File: config.mk
export PLATFORM = ihp-sg13g2
export DESIGN_NAME = mux_2to1
export DESIGN_NICKNAME = d
export VERILOG_FILES = /design/src/rtl/mux_2to1.sv
export SDC_FILE = /design/constraint.sdc
export NUM_CORES = 1
export LEC_CHECK = 0
export BUFFER_PORTS_ARGS = -buffer_cell sg13g2_buf_2
export CELL_PAD_IN_SITES_DETAIL_PLACEMENT = 1
export CELL_PAD_IN_SITES_GLOBAL_PLACEMENT = 1
export CORE_AREA = 18 18 81 84
export CTS_CLUSTER_DIAMETER = 50
export DETAILED_ROUTE_END_ITERATION = 12
export DIE_AREA = 0 0 99 102
export GPL_TIMING_DRIVEN = 0
export PLACE_DENSITY = 0.31
export SYNTH_ARGS = -nofsm -noshare
export SYNTH_HDL_FRONTEND = slang
export SYNTH_SLANG_ARGS = --single-unit
File: constraint.sdc
create_clock -name clk -period 0.87 [get_ports clk]
set_input_delay 0.087 -clock clk [delete_from_list [all_inputs] [get_ports clk]]
set_output_delay 0.087 -clock clk [all_outputs]
set_load 0.02 [all_outputs]
File: src/rtl/mux_2to1.sv
// mux_2to1: registered, flow-controlled 2:1 stream selector (a/b -> s, chosen by sel).
// Latency 1 clock from input handshake to s/s_valid; throughput 1 word/cycle with s_ready high.
// Backpressure: the output register loads when empty or being drained; only the selected input sees ready.
// Ports: clk, rst (async active-high); a/a_valid/a_ready and b/b_valid/b_ready inputs; sel (0=A, 1=B);
//        s/s_valid/s_ready output; sw_count (8-bit) only when MUX_2TO1_SWCNT_EN is defined.
// Optional feature macro: MUX_2TO1_SWCNT_EN adds a saturating source-switch counter.
module mux_2to1 #(
  parameter int WIDTH = 1
) (
  input  logic             clk,
  input  logic             rst,
  input  logic [WIDTH-1:0] a,
  input  logic             a_valid,
  output logic             a_ready,
  input  logic [WIDTH-1:0] b,
  input  logic             b_valid,
  output logic             b_ready,
  input  logic             sel,
  output logic [WIDTH-1:0] s,
  output logic             s_valid,
  input  logic             s_ready
`ifdef MUX_2TO1_SWCNT_EN
  ,
  output logic [7:0]       sw_count
`endif
);

  logic             w_ld;
  logic             w_sel_valid;
  logic [WIDTH-1:0] w_sel_dat;
  logic [WIDTH-1:0] r_s;
  logic             r_s_valid;

  // The output slot can take a new word when it is empty or is being drained this cycle.
  assign w_ld        = !r_s_valid || s_ready;
  assign w_sel_valid = sel ? b_valid : a_valid;
  assign w_sel_dat   = sel ? b : a;

  // The unselected source never sees ready, so it is never consumed.
  assign a_ready = w_ld && !sel;
  assign b_ready = w_ld && sel;

  // Data loads even when the selected source is idle, so s stays deterministic.
  always_ff @(posedge clk or posedge rst) begin
    if (rst) begin
      r_s       <= '0;
      r_s_valid <= 1'b0;
    end else if (w_ld) begin
      r_s       <= w_sel_dat;
      r_s_valid <= w_sel_valid;
    end
  end

  assign s       = r_s;
  assign s_valid = r_s_valid;

`ifdef MUX_2TO1_SWCNT_EN
  logic       r_have_last;
  logic       r_last_sel;
  logic [7:0] r_sw_count;

  // r_have_last keeps the first valid load after reset from counting as a switch.
  always_ff @(posedge clk or posedge rst) begin
    if (rst) begin
      r_have_last <= 1'b0;
      r_last_sel  <= 1'b0;
      r_sw_count  <= 8'd0;
    end else if (w_ld && w_sel_valid) begin
      r_have_last <= 1'b1;
      r_last_sel  <= sel;
      if (r_have_last && (sel != r_last_sel) && (r_sw_count != 8'hFF)) begin
        r_sw_count <= r_sw_count + 8'd1;
      end
    end
  end

  assign sw_count = r_sw_count;
`endif

endmodule

# After elaboration in Yosys (flattened, before gate mapping)
# Index checks and enable logic that the tools add are counted.
# W data, S select, Z words.
classes:
  addsub: 0
  bitwise_logic: 0
  shift: 0
  n_reduce_logical: 5
  n_div: 0
  n_mux: 2
  order_cmp: 0
  eq_ne: 0
  n_mul: 0
ops:
  columns: ["cell", "n"]
  rows:
  - ["$logic_and A1 B1 Y1", 2]
  - ["$logic_not A1 Y1", 2]
  - ["$mux W1", 2]
  - ["$logic_or A1 B1 Y1", 1]
word_totals:
  reg_bits: 2
  latch_bits: 0
  ram_bits: 0
  mem_count: 0
  romBits: 0
  word_cells: 9
  output_inout_bits: 4

# Logic depth before layout (Yosys ltp)
logic_depth:
  depth_word: 3
  mapped_depth: 2
  depth_no_buf: 2

# Least setup slack after synthesis
# Ideal clock, no wire load.
synth_path:
  kind: "reg2reg"
  from: "register r_s_valid (netlist: s_valid)"
  to: "register r_s (netlist: s)"
  setup_ns: 0.118
  arrival_time_ns: 0.438
  synth_period_minus_slack_ns: 0.556
  path_slack_ns: 0.314
  stages_incl_launch_ff: 3
  required_ns: 0.752
  n_path_buf: 0
  cell_sequence: "dfrbpq_1 nand2b_2 mux2_1"
synth_between:
  elab_chain_len: 2
synth_lines:
  columns: ["element", "line_no", "text"]
  rows:
  - ["start, declared", "32", "logic r_s_valid;"]
  - ["start signal, assigned", "50", "r_s_valid <= w_sel_valid;"]
  - ["$logic_not A1 Y1", "35", "assign w_ld = !r_s_valid || s_ready;"]
  - ["$logic_or A1 B1 Y1", "35", null]
  - ["end signal, assigned", "49", "r_s <= w_sel_dat;"]
  - ["end, declared", "31", "logic [WIDTH-1:0] r_s;"]
# No other way between the ends.
# A chain may end at the register's enable or synchronous reset.

# Worst setup path in the final report
layout_path:
  from: "register r_s_valid (netlist: s_valid)"
  to: "output b_ready"
layout_between:
  elab_chain_len: 3
layout_lines:
  columns: ["element", "line_no", "text"]
  rows:
  - ["$logic_not A1 Y1", "35", null]
  - ["$logic_or A1 B1 Y1", "35", null]
  - ["$logic_and A1 B1 Y1", "41", "assign b_ready = w_ld && sel;"]
  - ["end, declared", "17", "output logic b_ready,"]
# No other way between the ends.

==> run metrics <==
CTS Buf Count 3; PwrDens 900 nW/um^2; Clock Path Buffers 2; Via density around 4.9; Commonest cells post-synth dfrbpq_1, mux2_1; worst r2r src s_valid$_DFFE_PP0P_; critical path capture point type output port; Ports 12; initial antenna violation count 0; WL/cell 28.1 um; Period minus WS final around 0.67 ns; Util after Layout 8.10%; max-fanout violation count 0; status finished clean; Post-CTS Setup Repair Bufs 0; GRT overflow 0; CTS clk-pin slew, worst paths 0.02 ns; share of layout cells above drive strength 1 around 60%; hold path startpoint b_valid; via count around 120; first-pass GRT wire length 1020 um; FP Rows 17; final worst path period share roughly three quarters; Routed Antenna Nets 0; Setup TNS 0 ns; Metal2 Wirelength 159 um; CTS tree built; CP Data Arrival Time 0.58 ns; Synth Flop Type dfrbpq_1; Yosys warning total 1; Fin Hold WS between 0.15 and 0.2 ns; Final Max Tran Viols 0; CP required roughly 0.8 ns; H-Tree Level Count 1; Worst-Margin Slew 0.0697 ns; Worst setup startpoint s_valid$_DFFE_PP0P_; die area approximately 10000 um^2; CTS Sinks 2; Post-Syn Instances 11; Chip Height 102 um; Metal4 Wirelength 0 um; Post-route DRC 0; Antenna Cells 0; Clock Latency Late Sink between 0.1 and 0.15 ns; well tap count 0; Setup CP Type register to output port; P&R area growth vs syn 64.2%; synth top area cells dfrbpq_1, mux2_1, nand2b_2; clk root buf buf_2; peak supply drop 0.616 mV; post-synthesis register bit count 2; post-synth top area share 49.5%; WL final 703 um; mapped cell area 198 um^2; largest area contributor in the netlist dfrbpq_1; worst hold-check path type input port to register; input/output buffers 11; syn_area_per_cell between 15 and 20 um^2; # hold bufs at CTS 0; Post-Syn Nets 19; post-cts resize count 0; RSZ-0062 raised after global routing false; Initial DRT Pass Iterations 2; CORE AREA 4010 um^2; f_max about 1500 MHz; largest net degree at the start of global routing 6; Final Hold Vio Count 0; Pleak 229 nW; Initial Utilization roughly 4.9%; sequential share of the synthesized area 49.5%; Starting DRT DRC Count 2; Max-slew headroom 97.2%; Fin Clk Skew around 0.00071 ns; routability cong. approximately 0.5; distinct cell type count after synthesis 9; Metal3 Wirelength 544 um; NumNets Final 35; Setup-failing EPs final 0; vias in the first global route about 170; Worst Path Max Fanout 4; Startpoint Class register; total track usage 1.13%; DIE WIDTH 99 um; Max Cap Viol 0
state kept, by name, summed over array words and instances (netlist names):
name,count
s,1
s_valid,1
path summary, 6_finish.rpt:
check	slack [ns]	endpoint	depth (start not counted)
worst min-delay path	0.16	s_valid$_DFFE_PP0P_	3
max in group asynchronous	0.67	s_valid$_DFFE_PP0P_	2
worst min register to register	0.33	s$_DFFE_PP0P_	1
worst max-delay path	0.20	b_ready	3
min in group asynchronous	0.18	s$_DFFE_PP0P_	2
worst max register to register	0.35	s$_DFFE_PP0P_	2
metrics by stage:
stage / std cells / setup WS, ns / cell area [um^2] / total power [mW]
2_1_floorplan: 11 / 0.314 / 198 / 0.165
3_3_place_gp: 22 / 0.298 / 298 / 0.195
3_5_place_dp: 22 / 0.300 / 298 / 0.195
4_1_cts: 25 / 0.176 / 325 / 0.297
5_1_grt: 25 / 0.131 / 325 / 0.312
6_report: 25 / 0.203 / 325 / 0.292
routing by layer:
metal	global-route usage, %	vias up	part of all wire, %
Metal1	-	65	-
Metal2	1.46	57	23
Metal3	2.86	0	77
Metal4	0	0	0
Metal5	0	-	0
final cells by class:
class	count	area (um^2)
multi-input combinational	8	94.3
sequential	2	98.0
fill	318	3690
inverter	1	5.44
timing repair buffer	11	99.8
clock buffer	3	27.2
logic make-up (layout without fill, tap and decap cells):
logic type,after synthesis,after routing,share of synthesized area (%)
buffers and inverters,1,15,2.75
muxes,2,2,18.3
and+or+nand+nor,6,6,29.4
DFF,2,2,49.5
power by group:
part,switching [mW],total [mW],internal (mW)
Combinational,0.0262,0.0552,0.0290
Sequential,0.00382,0.138,0.134
Clock,0.0324,0.0994,0.0668
Total,0.0624,0.292,0.230
worst max-delay path, stage by stage (launching register included):
cell and delay, ns:
dfrbpq_1 0.18, nand2b_2 0.08, and2_1 0.09, buf_2 0.10
layout by cell type (no fill, tap or decap):
cell | Yosys | layout
buf_2 | 0 | 14
mux2_1 | 2 | 2
dfrbpq_1 | 2 | 2
nand2b_2 | 1 | 1
nand2b_1 | 1 | 1
nand2_1 | 1 | 1
nand3_1 | 1 | 1
and2_1 | 1 | 1
nor2b_1 | 1 | 1
inv_1 | 1 | 1
Note: power is estimated with default switching activity, not from simulation.
